## config.mk

```make
export PLATFORM = asap7
export DESIGN_NAME = res_station_flat
export DESIGN_NICKNAME = d
export VERILOG_FILES = /design/src/rtl/res_station_pkg.sv /design/src/rtl/res_station_if.sv /design/src/rtl/rs_pick.sv /design/src/rtl/res_station.sv /design/src/flat_wrapper.sv
export SDC_FILE = /design/constraint.sdc
export NUM_CORES = 1
export LEC_CHECK = 0
export BUFFER_PORTS_ARGS = -buffer_cell BUFx3_ASAP7_75t_R
export CAP_MARGIN = 0
export CORE_MARGIN = 0.5
export CORE_UTILIZATION = 35
export CORNER = WC
export CTS_CLUSTER_SIZE = 16
export DETAILED_ROUTE_END_ITERATION = 16
export GPL_ROUTABILITY_DRIVEN = 0
export GPL_TIMING_DRIVEN = 0
export PLACE_DENSITY_LB_ADDON = 0.15
export SYNTH_ARGS = -nofsm -noshare
export SYNTH_HDL_FRONTEND = slang
export SYNTH_SLANG_ARGS = --single-unit
```

## constraint.sdc

```tcl
# times in ps, capacitances in fF
create_clock -name clk -period 515 [get_ports clk]
set_input_delay 25.75 -clock clk [delete_from_list [all_inputs] [get_ports clk]]
set_output_delay 25.75 -clock clk [all_outputs]
set_load 1 [all_outputs]
```

## src/rtl/res_station_pkg.sv

```systemverilog
// rtl/res_station_pkg.sv - reservation station sizes, tag width and record types
// Shared by the reservation station, its interface and the testbench.
package res_station_pkg;

  localparam int RS_DEPTH = 4;
  localparam int OP_WIDTH = 6;
  localparam int ROB_SIZE = 5;

  typedef logic [ROB_SIZE-1:0] rob_tag_t;

  typedef struct packed {
    logic [OP_WIDTH-1:0] op;
    logic [31:0]         vj;
    rob_tag_t            qj;
    logic                qj_wait;
    logic [31:0]         vk;
    rob_tag_t            qk;
    logic                qk_wait;
    rob_tag_t            rob_tag;
  } issue_rs_struct_o;

  typedef struct packed {
    logic        valid;
    rob_tag_t    tag;
    logic [31:0] value;
    logic        br_taken;
  } cdb_struct_t;

  typedef struct packed {
    logic [OP_WIDTH-1:0] op;
    logic [31:0]         vj;
    logic [31:0]         vk;
    rob_tag_t            rob_tag;
  } rs_fu_struct_o;

  typedef struct packed {
    logic                busy;
    logic [OP_WIDTH-1:0] op;
    logic [31:0]         vj;
    rob_tag_t            qj;
    logic                qj_wait;
    logic [31:0]         vk;
    rob_tag_t            qk;
    logic                qk_wait;
    rob_tag_t            rob_tag;
  } rs_entry_t;

  function automatic rs_fu_struct_o entry_to_fu(input rs_entry_t e);
    rs_fu_struct_o f;
    f.op      = e.op;
    f.vj      = e.vj;
    f.vk      = e.vk;
    f.rob_tag = e.rob_tag;
    return f;
  endfunction

endpackage

```

## src/rtl/res_station_if.sv

```systemverilog
// rtl/res_station_if.sv - issue, CDB and FU-dispatch signals of the reservation station
// slave is the station's view; master is the pipeline/testbench view.
interface res_station_if;
  import res_station_pkg::*;

  logic             issue_valid_i;
  issue_rs_struct_o issue_data_i;
  cdb_struct_t      cdb_data_i;
  logic             fu_ready_i;
  logic             fu_valid_o;
  rs_fu_struct_o    fu_data_o;
  logic             full_o;

  modport slave (
    input  issue_valid_i, issue_data_i, cdb_data_i, fu_ready_i,
    output fu_valid_o, fu_data_o, full_o
  );

  modport master (
    output issue_valid_i, issue_data_i, cdb_data_i, fu_ready_i,
    input  fu_valid_o, fu_data_o, full_o
  );

endinterface

```

## src/rtl/rs_pick.sv

```systemverilog
// rtl/rs_pick.sv - lowest-index priority encoder with one-hot grant and any flag
module rs_pick #(
  parameter int N = 4
) (
  input  logic [N-1:0] i_req,
  output logic [N-1:0] o_gnt,
  output logic         o_any
);

  // req & -req isolates the lowest set bit
  assign o_gnt = i_req & (~i_req + N'(1));
  assign o_any = |i_req;

endmodule

```

## src/rtl/res_station.sv

```systemverilog
// rtl/res_station.sv - reservation station feeding one functional unit
// Holds issued ops until operands arrive on the CDB, then dispatches through a registered output.
module res_station
  import res_station_pkg::*;
#(
  parameter int DEPTH = RS_DEPTH
) (
  input  logic           clk,
  input  logic           rst,
  input  logic           flush_i,
  res_station_if.slave   rs_if
);

  rs_entry_t        r_ent [DEPTH];
  logic             r_fu_valid;
  rs_fu_struct_o    r_fu_data;

  logic [DEPTH-1:0] w_busy;
  logic [DEPTH-1:0] w_ready;
  logic [DEPTH-1:0] w_free_gnt;
  logic [DEPTH-1:0] w_sel_gnt;
  logic             w_free_any;
  logic             w_sel_any;
  logic             w_full;
  logic             w_load;
  logic             w_alloc;
  rs_entry_t        w_new;
  rs_fu_struct_o    w_sel_data;
  cdb_struct_t      w_cdb;
  logic             w_unused;

  assign w_cdb    = rs_if.cdb_data_i;
  assign w_unused = w_cdb.br_taken;

  always_comb begin
    w_busy  = '0;
    w_ready = '0;
    for (int i = 0; i < DEPTH; i++) begin
      w_busy[i]  = r_ent[i].busy;
      w_ready[i] = r_ent[i].busy && !r_ent[i].qj_wait && !r_ent[i].qk_wait;
    end
  end

  rs_pick #(.N(DEPTH)) u_free_pick (
    .i_req (~w_busy),
    .o_gnt (w_free_gnt),
    .o_any (w_free_any)
  );

  rs_pick #(.N(DEPTH)) u_sel_pick (
    .i_req (w_ready),
    .o_gnt (w_sel_gnt),
    .o_any (w_sel_any)
  );

  // full is from busy bits only, so a slot freed by select this cycle is not offered
  assign w_full  = &w_busy;
  assign w_load  = !r_fu_valid || rs_if.fu_ready_i;
  assign w_alloc = rs_if.issue_valid_i && !w_full && w_free_any;

  always_comb begin
    w_new.busy    = 1'b1;
    w_new.op      = rs_if.issue_data_i.op;
    w_new.vj      = rs_if.issue_data_i.vj;
    w_new.qj      = rs_if.issue_data_i.qj;
    w_new.qj_wait = rs_if.issue_data_i.qj_wait;
    w_new.vk      = rs_if.issue_data_i.vk;
    w_new.qk      = rs_if.issue_data_i.qk;
    w_new.qk_wait = rs_if.issue_data_i.qk_wait;
    w_new.rob_tag = rs_if.issue_data_i.rob_tag;
    if (w_cdb.valid && rs_if.issue_data_i.qj_wait && rs_if.issue_data_i.qj == w_cdb.tag) begin
      w_new.vj      = w_cdb.value;
      w_new.qj_wait = 1'b0;
    end
    if (w_cdb.valid && rs_if.issue_data_i.qk_wait && rs_if.issue_data_i.qk == w_cdb.tag) begin
      w_new.vk      = w_cdb.value;
      w_new.qk_wait = 1'b0;
    end
  end

  always_comb begin
    w_sel_data = '0;
    for (int i = 0; i < DEPTH; i++) begin
      if (w_sel_gnt[i]) begin
        w_sel_data = w_sel_data | entry_to_fu(r_ent[i]);
      end
    end
  end

  // select only targets busy entries and alloc only free ones, so the branches never collide
  always_ff @(posedge clk) begin
    if (rst || flush_i) begin
      for (int i = 0; i < DEPTH; i++) begin
        r_ent[i] <= '0;
      end
      r_fu_valid <= 1'b0;
      r_fu_data  <= '0;
    end else begin
      for (int i = 0; i < DEPTH; i++) begin
        if (w_load && w_sel_gnt[i]) begin
          r_ent[i].busy <= 1'b0;
        end else if (w_alloc && w_free_gnt[i]) begin
          r_ent[i] <= w_new;
        end else if (r_ent[i].busy && w_cdb.valid) begin
          if (r_ent[i].qj_wait && r_ent[i].qj == w_cdb.tag) begin
            r_ent[i].vj      <= w_cdb.value;
            r_ent[i].qj_wait <= 1'b0;
          end
          if (r_ent[i].qk_wait && r_ent[i].qk == w_cdb.tag) begin
            r_ent[i].vk      <= w_cdb.value;
            r_ent[i].qk_wait <= 1'b0;
          end
        end
      end
      if (w_load) begin
        r_fu_valid <= w_sel_any;
        if (w_sel_any) begin
          r_fu_data <= w_sel_data;
        end
      end
    end
  end

  assign rs_if.fu_valid_o = r_fu_valid;
  assign rs_if.fu_data_o  = r_fu_data;
  assign rs_if.full_o     = w_full;

endmodule

```

## src/flat_wrapper.sv

```systemverilog
// flat-port wrapper written by rule: the top's interface ports become plain ports
module res_station_flat import res_station_pkg::*;
#(
  parameter int DEPTH = RS_DEPTH
)
  (clk, rst, flush_i, rs_if_issue_valid_i, rs_if_issue_data_i, rs_if_cdb_data_i, rs_if_fu_ready_i, rs_if_fu_valid_o, rs_if_fu_data_o, rs_if_full_o);
  res_station_if rs_if_i ();
  input  logic clk;
  input  logic rst;
  input  logic flush_i;
  input wire logic [$bits(rs_if_i.issue_valid_i)-1:0] rs_if_issue_valid_i;
  input wire logic [$bits(rs_if_i.issue_data_i)-1:0] rs_if_issue_data_i;
  input wire logic [$bits(rs_if_i.cdb_data_i)-1:0] rs_if_cdb_data_i;
  input wire logic [$bits(rs_if_i.fu_ready_i)-1:0] rs_if_fu_ready_i;
  output wire logic [$bits(rs_if_i.fu_valid_o)-1:0] rs_if_fu_valid_o;
  output wire logic [$bits(rs_if_i.fu_data_o)-1:0] rs_if_fu_data_o;
  output wire logic [$bits(rs_if_i.full_o)-1:0] rs_if_full_o;
  assign rs_if_i.issue_valid_i = rs_if_issue_valid_i;
  assign rs_if_i.issue_data_i = rs_if_issue_data_i;
  assign rs_if_i.cdb_data_i = rs_if_cdb_data_i;
  assign rs_if_i.fu_ready_i = rs_if_fu_ready_i;
  assign rs_if_fu_valid_o = rs_if_i.fu_valid_o;
  assign rs_if_fu_data_o = rs_if_i.fu_data_o;
  assign rs_if_full_o = rs_if_i.full_o;
  res_station #(.DEPTH(DEPTH)) u_core (.clk(clk), .rst(rst), .flush_i(flush_i), .rs_if(rs_if_i));
endmodule
```

==> flow_summary.yaml, run 1 <==
global_routing:
  grt_pass1_wl_mm: 13.09
  grt-ovfl-total: 0
  grt_max_degree: 20
  grt_pass1_vias: 21500
  grt_usage_pct: 12.45
worst_hold_path:
  hp-class: "input pin to flop"
  worstHoldPathCells: 5
  min_from: "rs_if_issue_data_i[34]"
synthesis:
  synth_cells: 1954
  ys_top_cells_by_area: "DFFHQNx1 44%, AO222x2 10%, INVx1 5.8%, AOI221x1 5.5%, AO22x1 4.0%"
  synth_nets: 2085
  ys_seq_area_share_pct: 44.50
  synth_common_cells: "428 x DFFHQNx1, 369 x INVx1, 160 x AO222x2"
  synth_ff_type: "DFFHQNx1"
  synth_seq_cells: 428
  yosysMostFrequentCell: "DFFHQNx1"
  yosys_warnings: 1
  synth.top_cell.area_share_pct: 44.50
  avgSynthCellArea_um2: 0.1435
  async_flop_share_pct: 0
  syn_area_um2: 280.5
  synth_top_cell_by_area: "DFFHQNx1"
  ys_types: 37
cells_and_area:
  syn_to_final_growth_pct: 25.31
  final_area_um2: 351.5
  drive_gt1_share_pct: 48.51
  nets: 2806
  final_core_util_pct: 44.32
  n_antenna_cell: 0
setup_path:
  critical_path.top_delay_family: "simple AND/OR/NAND/NOR gates"
  cp_num_buf_inv: 2
  critPathLaunchType: "flop"
  critPathKind: "flop to flop"
  cp-end-kind: "flop"
  crit_path_max_fanout: 10
  rr_worst_depth: 7
  cpPeakStageDelay_ps: 84
  worstPathArrival_ps: 638
  slowest_stage: "DFFHQNx1"
  setup.worst_path.start: "u_core.r_ent[0][95]"
  required_ps: 642
  r2r_start: "u_core.r_ent[0][95]"
  crit_chain: "XNOR2x2 > OR4x1 > OR4x1 > OAI21x1 > BUFx2 > AO222x2 > BUFx2"
  cp.depth: 7
sta:
  whs_ps: 6.572
  setup_viol: 0
  worst_pin_slew_ps: 155.9
  fin_crit_ps: 511.5
  fmax_mhz: 1955
  final_hold_viol_count: 0
  maxSlewHeadroom_pct: 51.28
  fin_skew_ps: 19.64
  slew_viol_final: 0
  period_share_pct: 99.32
power:
  total_power_w: 0.001587
  powerDensity_nw_per_um2: 4516
  p_leak_nw: 4528
  vdd_drop_max_mv: 2.840
floorplanning:
  die_w_um: 29.31
  initial_core_util_pct: 35.37
  die_area_um2: 859.0
  rows: 104
  fp.coreArea_um2: 793.0
  die_h_um: 29.31
  io_pins: 208
place:
  port_buffers: 203
  dp_hpwl_mm: 6.220
  place_area_um2: 305.9
job:
  cap_violations: 0
drt:
  drc: 0
  finalWirelength_mm: 9.109
  postRouteAntennaNets: 0
  via_per_inst: 8.039
  drtPass1Iterations: 4
  m2_length_mm: 3.564
  dr.first_iter.drc_count: 600
  wl_per_cell_um: 3.101
  wl_m3_mm: 4.535
  top_layer_used: "M5"
  wl_m4_um: 822
  vias: 23610
clock_tree:
  cts_root_buffer: "BUFx8"
  clk_pin_slew_ps: 21
  cts_tree: "built"
  clkLatencyLatePin_ps: 151
  cts_buffers: 30
  cts.path.max_buffers: 3
  clkSinkCount: 428
  htreeDepth: 1
run_status:
  status: "complete, no violations"
[metrics by stage]
stage / TNS, ps / setup slack, ps / cells
2_1_floorplan: 0 / 55.97 / 1954
3_3_place_gp: -1318 / -35.33 / 2418
3_5_place_dp: -1407 / -34.81 / 2418
4_1_cts: -0.2808 / -0.2808 / 2931
5_1_grt: -1.027 / -0.8232 / 2937
6_report: 0 / 3.511 / 2937
[per-layer routing]
metal | track usage, % | up-vias
M4 | 2.504 | 198
M7 | 0 | -
M1 | - | 8618
M3 | 26.50 | 1535
M5 | 1.705 | 0
M6 | 0 | 0
M2 | 29.40 | 13260
[where the power goes]
group	internal, W	switching [W]	leakage, nW
logic	0.000100	0.0000922	3230
clock network	0.000317	0.000273	213
registers	0.000793	0.00000720	1090
total	0.00121	0.000372	4530
[cell usage in the layout (no fill, tap or decap), types with 3 or more instances in the layout]
cell	n
AND4x1	6
OA211x2	76
AO22x1	85
BUFx3	226
OR5x1	3
AO222x2	160
OR3x1	81
AO221x1	66
BUFx16f	28
BUFx8	3
BUFx2	628
DFFHQNx1	428
XNOR2x2	21
NAND2x1	13
NOR2x1	69
INVx1	368
BUFx6f	10
AND2x2	24
AND5x1	3
BUFx4f	4
AOI221x1	75
OAI21x1	5
AO21x1	111
AND3x1	6
OR4x1	12
XOR2x2	25
AO32x1	40
OA21x2	80
[cell families after synthesis]
family | after synthesis | share of synthesized area [%]
and+or+nand+nor | 223 | 7.189
xor gates and xnor gates | 47 | 2.693
AOI/OAI and AO/OA | 707 | 34.76
DFF | 428 | 44.50
buffers and inverters | 549 | 10.86
[registers in the layout, summed over array words and instances, names as in the netlist]
register                 count
u_core.r_ent               352
u_core.rs_if.fu_data_o      75
u_core.rs_if.fu_valid_o      1
[cell type report]
cell class	instances	area, um^2
fill	4021	441.6
multi-input combinational	977	125.4
sequential	428	124.8
timing repair buffer	690	53.28
inverter	370	16.21
buffer	178	14.39
clock buffer	33	9.783
tap	261	7.611
[worst paths after layout]
kind	endpoint	slack [ps]
setup / recovery	u_core.r_ent[0][120]	4
setup reg to reg	u_core.r_ent[0][120]	4
hold reg to reg	u_core.rs_if.fu_data_o[3]	89
hold / removal	u_core.r_ent[0][34]	7
[worst reg2reg max path, delay by kind of cell, from the launching register on]
family                    cells  stage delay (ps)
buffers and inverters         2              101
xor gates and xnor gates      1               61
DFF                           1               84
AOI/OAI and AO/OA             2               96
and+or+nand+nor               2              147
[what timing repair did]
| item | CTS | global route |
|---|---|---|
| setup buffers | 5 | 4 |
| resized for setup | 4 | 11 |
| hold buffers | 476 | 2 |
| endpoints found under the hold margin | 353 | 2 |
| setup endpoints to repair | 129 | 151 |
| pin swaps | 2 | 2 |
(Power assumes the default switching activity.)
==> inputs of run 2 (changes only) <==
--- a/config.mk
+++ b/config.mk
@@ -7,6 +7,8 @@
 export LEC_CHECK = 0
 export BUFFER_PORTS_ARGS = -buffer_cell BUFx3_ASAP7_75t_R
 export CAP_MARGIN = 0
+export CELL_PAD_IN_SITES_DETAIL_PLACEMENT = 1
+export CELL_PAD_IN_SITES_GLOBAL_PLACEMENT = 2
 export CORE_MARGIN = 0.5
 export CORE_UTILIZATION = 35
 export CORNER = WC
==> flow_summary.yaml, run 2 (synthesis results as in run 1) <==
global_routing:
  grt_usage_pct: 13.26
  grt-ovfl-total: 0
  grt_pass1_wl_mm: 13.81
  grt_pass1_vias: 22450
  grt_max_degree: 20
cells_and_area:
  final_core_util_pct: 44.39
  final.fill_count: 4968
  final_cell_mix: "623 x BUFx2, 428 x DFFHQNx1, 368 x INVx1, 233 x BUFx3, 160 x AO222x2"
  drive_gt1_share_pct: 48.62
  stdcell_count: 2941
  final_area_um2: 352.0
  final_common_cell: "BUFx2"
  largest_reg_flops: 352
  syn_to_final_growth_pct: 25.50
  regArea_um2: 124.8
  n_antenna_cell: 0
  nets: 2810
  multiInputGateArea_um2: 125.4
  regMostFlops: "u_core.r_ent"
sta:
  period_share_pct: 99.12
  setup_viol: 0
  fin_crit_ps: 510.5
  maxSlewHeadroom_pct: 53.64
  final_hold_viol_count: 0
  setup_tns_ps: 0
  slew_viol_final: 0
  fmax_mhz: 1959
  worst_pin_slew_ps: 148.4
  fin_skew_ps: 17.24
  rsz0062_at_grt: "false"
setup_path:
  cp-end-kind: "flop"
  cpPeakStageDelay_ps: 84
  slowest_stage: "DFFHQNx1"
  required_ps: 626
  critPathKind: "flop to flop"
  setup.worst_path.start: "u_core.r_ent[0][93]"
  critPathLaunchType: "flop"
  crit_chain: "BUFx2 > NAND2x1 > BUFx2 > BUFx2 > OR3x1 > OA211x2 > AO21x1 > AOI221x1"
  cp_num_buf_inv: 3
  r2r_start: "u_core.r_ent[0][93]"
  worstPathArrival_ps: 621
  critical_path.top_delay_family: "buffers and inverters"
  crit_path_max_fanout: 10
  cpMostUsedCell: "BUFx2"
floorplanning:
  initial_core_util_pct: 35.37
  io_pins: 208
  rows: 104
  die_h_um: 29.31
  fp.coreArea_um2: 793.0
  die_w_um: 29.31
  die_area_um2: 859.0
drt:
  postRouteAntennaNets: 0
  drtPass1Iterations: 5
  vias: 23820
  wl_m3_mm: 4.937
  wl_per_cell_um: 3.311
  m2_length_mm: 3.840
  drc: 0
  finalWirelength_mm: 9.737
  dr.first_iter.drc_count: 571
  wl_m4_um: 775
  via_per_inst: 8.100
place:
  dp_hpwl_mm: 6.659
  place_area_um2: 305.9
  port_buffers: 203
  dpl.cell_count: 2418
clock_tree:
  htreeDepth: 1
  cts_tree: "built"
  clkSinkCount: 428
  cts_root_buffer: "BUFx8"
  clk_pin_slew_ps: 22
  cts.path.max_buffers: 3
  clkLatencyLatePin_ps: 149
  cts_buffers: 30
power:
  powerDensity_nw_per_um2: 4526
  clockPowerShare_pct: 37.2
  p_int_w: 0.001212
  vdd_drop_max_mv: 3.554
  p_seq_share_pct: 50.3
  power_frac_comb_pct: 12.5
  swShare_pct: 23.63
  total_power_w: 0.001593
  switchingPower_w: 0.0003764
  p_leak_nw: 4531
run_status:
  status: "complete, no violations"
worst_hold_path:
  hp-class: "input pin to flop"
  min_from: "rs_if_cdb_data_i[7]"
job:
  cap_violations: 0
run 2: power groups by stage:
stage / logic, W / registers (W) / clock network (W)
5_1_grt: 0.000207 / 0.000801 / 0.000620
3_5_place_dp: 0.000153 / 0.000827 / 0
3_3_place_gp: 0.000152 / 0.000827 / 0
6_report: 0.000199 / 0.000802 / 0.000592
4_1_cts: 0.000197 / 0.000802 / 0.000597
2_1_floorplan: 0.0000902 / 0.000825 / 0
run 2: worst register-to-register path, stage by stage, from the launching register on:
cell,delay (ps)
DFFHQNx1,84
BUFx2,46
NAND2x1,35
BUFx2,70
BUFx2,69
OR3x1,53
OA211x2,57
AO21x1,37
AOI221x1,23
run 2: routing by layer:
metal,share of wire (%),GRT usage (%)
M2,39,30.39
M3,51,29.09
M4,8.0,2.733
M5,1.9,1.579
M6,0.031,0
M7,0,0
run 2: area by class of cell:
type                            instances  share of cell area, %
Sequential cell                       428                  35.46
Timing Repair Buffer                  694                  15.24
Multi-Input combinational cell        977                  35.63
Buffer                                178                  4.130
Tap cell                              261                  2.162
Inverter                              370                  4.606
Clock buffer                           33                  2.779
run 2: path summary, 6_finish.rpt:
kind,end,slack (ps),cells after the start
max,u_core.rs_if.fu_data_o[19],5,8
min,u_core.r_ent[0][193],7,5
max reg2reg,u_core.rs_if.fu_data_o[19],5,8
min reg2reg,u_core.rs_if.fu_data_o[51],90,1
run 2: stage by stage:
stage | hold slack (ps) | setup slack (ps)
after floorplan | 37.20 | 55.97
after global placement | 64.78 | -49.83
after detailed placement | 65.92 | -50.87
after CTS | 0.06904 | -2.424
after global routing | 0.2106 | 1.056
final | 7.180 | 4.507
run 2: repair_timing:
item	in CTS	in global routing
resized for setup	3	21
hold endpoints to repair	353	4
setup buffers	5	1
setup endpoints to repair	171	164
gates cloned	0	0
hold buffers	482	3
pin swaps	1	1
==> inputs of run 3 (changes only) <==
--- a/config.mk
+++ b/config.mk
@@ -17,6 +17,9 @@
 export GPL_ROUTABILITY_DRIVEN = 0
 export GPL_TIMING_DRIVEN = 0
 export PLACE_DENSITY_LB_ADDON = 0.15
+export SETUP_SLACK_MARGIN = 15.0
 export SYNTH_ARGS = -nofsm -noshare
 export SYNTH_HDL_FRONTEND = slang
+export SYNTH_HIERARCHICAL = 1
+export SYNTH_MINIMUM_KEEP_SIZE = 0
 export SYNTH_SLANG_ARGS = --single-unit
==> flow_summary.yaml, run 3 <==
run_status:
  status: "complete, but fails checks"
  violations: "negative setup slack"
floorplanning:
  io_pins: 208
  initial_core_util_pct: 35.42
  die_w_um: 31.26
  die_area_um2: 976.9
  fp.coreArea_um2: 904.7
  rows: 111
  die_h_um: 31.26
cells_and_area:
  largest_reg_flops: 352
  final_core_util_pct: 44.59
  n_antenna_cell: 0
  final_area_um2: 403.4
  regMostFlops: "u_core/r_ent"
  final_cell_mix: "441 x INVx1, 428 x DFFHQNx1, 422 x BUFx2, 373 x AO221x1, 257 x BUFx3"
  syn_to_final_growth_pct: 25.89
  nets: 3108
  final_common_cell: "INVx1"
  drive_gt1_share_pct: 48.62
setup_path:
  critPathLaunchType: "flop"
  crit_path_max_fanout: 10
  required_ps: 646
  critPathKind: "flop to flop"
  worstPathArrival_ps: 722
  reg2reg_slack_ps: -77
  r2r_start: "u_core/r_ent[1][87]"
  setup.worst_path.start: "u_core/r_ent[1][87]"
  cp-end-kind: "flop"
place:
  port_buffers: 186
  dp_hpwl_mm: 8.082
  pre_cts_ws_ps: -141.7
  place_area_um2: 345.6
clock_tree:
  clkLatencyLatePin_ps: 152
  clk_pin_slew_ps: 22
  cts_tree: "built"
  cts_buffers: 30
  clkSinkCount: 428
  cts.path.max_buffers: 3
  cts_root_buffer: "BUFx8"
  htreeDepth: 1
drt:
  finalWirelength_mm: 12.95
  vias: 28690
  postRouteAntennaNets: 0
  dr.first_iter.drc_count: 1164
  wl_per_cell_um: 3.974
  via_per_inst: 8.806
  drc: 0
  drtPass1Iterations: 6
worst_hold_path:
  min_from: "rs_if_cdb_data_i[16]"
  hp-class: "input pin to flop"
sta:
  worst_pin_slew_ps: 129.5
  fmax_mhz: 1690
  setup_ws_ps: -76.78
  period_share_pct: 114.9
  maxSlewHeadroom_pct: 59.55
  setup_viol: 391
  slew_viol_final: 0
  fin_crit_ps: 591.8
  rsz0062_at_grt: "true"
  final_hold_viol_count: 0
  whs_ps: 4.293
  fin_skew_ps: 18.95
  setup_tns_ps: -17007
power:
  powerDensity_nw_per_um2: 4104
  vdd_drop_max_mv: 2.273
  p_leak_nw: 6108
synthesis:
  yosys_warnings: 35
  synth_cells: 2393
  ys_top_cells_by_area: "DFFHQNx1 39%, AO221x1 17%, OA21x2 7.9%, BUFx2 6.2%, INVx1 6.0%"
  async_flop_share_pct: 0
  synth_seq_cells: 428
  synth_common_cells: "443 x INVx1, 428 x DFFHQNx1, 373 x AO221x1"
  yosysMostFrequentCell: "INVx1"
  synth_nets: 2524
  syn_area_um2: 320.4
  synth_top_cell_by_area: "DFFHQNx1"
  avgSynthCellArea_um2: 0.1339
  ys_types: 42
  ys_seq_area_share_pct: 38.95
  synth_ff_type: "DFFHQNx1"
  synth.top_cell.area_share_pct: 38.95
global_routing:
  grt_max_degree: 17
  grt-ovfl-total: 0
  grt_usage_pct: 15.30
  grt_pass1_vias: 25220
  grt_pass1_wl_mm: 17.42
job:
  cap_violations: 0
[run 3: changes by cell type after synthesis, sizes merged, moves of 34 or more]
cell | before | now
AO32 | 41 | 7
AND3 | 6 | 66
NOR2 | 69 | 16
AO221 | 66 | 393
OR2 | 2 | 48
AO222 | 160 | 1
OR3 | 81 | 6
AND4 | 6 | 57
AOI221 | 75 | 1
AO21 | 111 | 8
BUF | 179 | 311
OA21 | 80 | 247
INV | 370 | 443
[run 3: kinds of logic after synthesis]
logic type | Yosys count | share of synthesized area, %
AOI/OAI and AO/OA | 881 | 36.45
xor gates and xnor gates | 48 | 2.412
buffers and inverters | 754 | 13.74
DFF | 428 | 38.95
and+or+nand+nor | 282 | 8.441
[run 3: final timing paths]
| path | end | cells past startpoint |
|---|---|---|
| worst min register to register | u_core/r_ent[0][3] | 2 |
| worst max-delay path | u_core/r_ent[2][56] | 11 |
| worst min-delay path | u_core/r_ent[1][64] | 4 |
| worst max register to register | u_core/r_ent[2][56] | 11 |
[run 3: repair_timing]
action,CTS,global route
setup buffers,79,48
endpoints found under the setup margin,423,423
pin swaps,82,91
gates resized for setup,369,144
hold buffers,287,2
hold endpoints to repair,353,3
cloned,37,5
[run 3: critical path: stages (launching register included)]
cell,delay [ps]
DFFHQNx1,85
INVx1,29
AND3x4,48
NOR2x2,18
BUFx3,30
AND2x4,27
OA21x2,27
OR4x1,76
OR4x2,101
BUFx6f,48
AND3x1,30
AO221x1,46
[run 3: through the flow]
step | instances | total power [W]
2_1_floorplan | 2393 | 0.0009558
3_5_place_dp | 2857 | 0.001025
5_1_grt | 3258 | 0.001688
4_1_cts | 3238 | 0.001652
6_report | 3258 | 0.001655
3_3_place_gp | 2857 | 0.001024
[run 3: layout make-up]
class,instances,area [um^2]
buffer,229,27.96
clock buffer,35,9.798
multi-input combinational,1211,153.6
inverter,443,19.41
fill,5594,501.3
timing repair buffer,634,59.73
tap,278,8.106
sequential,428,124.8
[run 3: layer usage]
metal  vias to the layer above  global-route usage [%]  routed length, um
M1                        9802                       -                  -
M6                           0                       0                  0
M7                           -                       0                  0
M2                       16260                   35.42               4862
M3                        2358                   31.75               6308
M5                           0                   3.434                406
M4                         273                   3.647               1371
[run 3: where the power goes]
group,switching (W),internal (W)
clock,0.000284,0.000316
combinational,0.000129,0.000121
sequential,0.00000379,0.000794
total,0.000418,0.00123
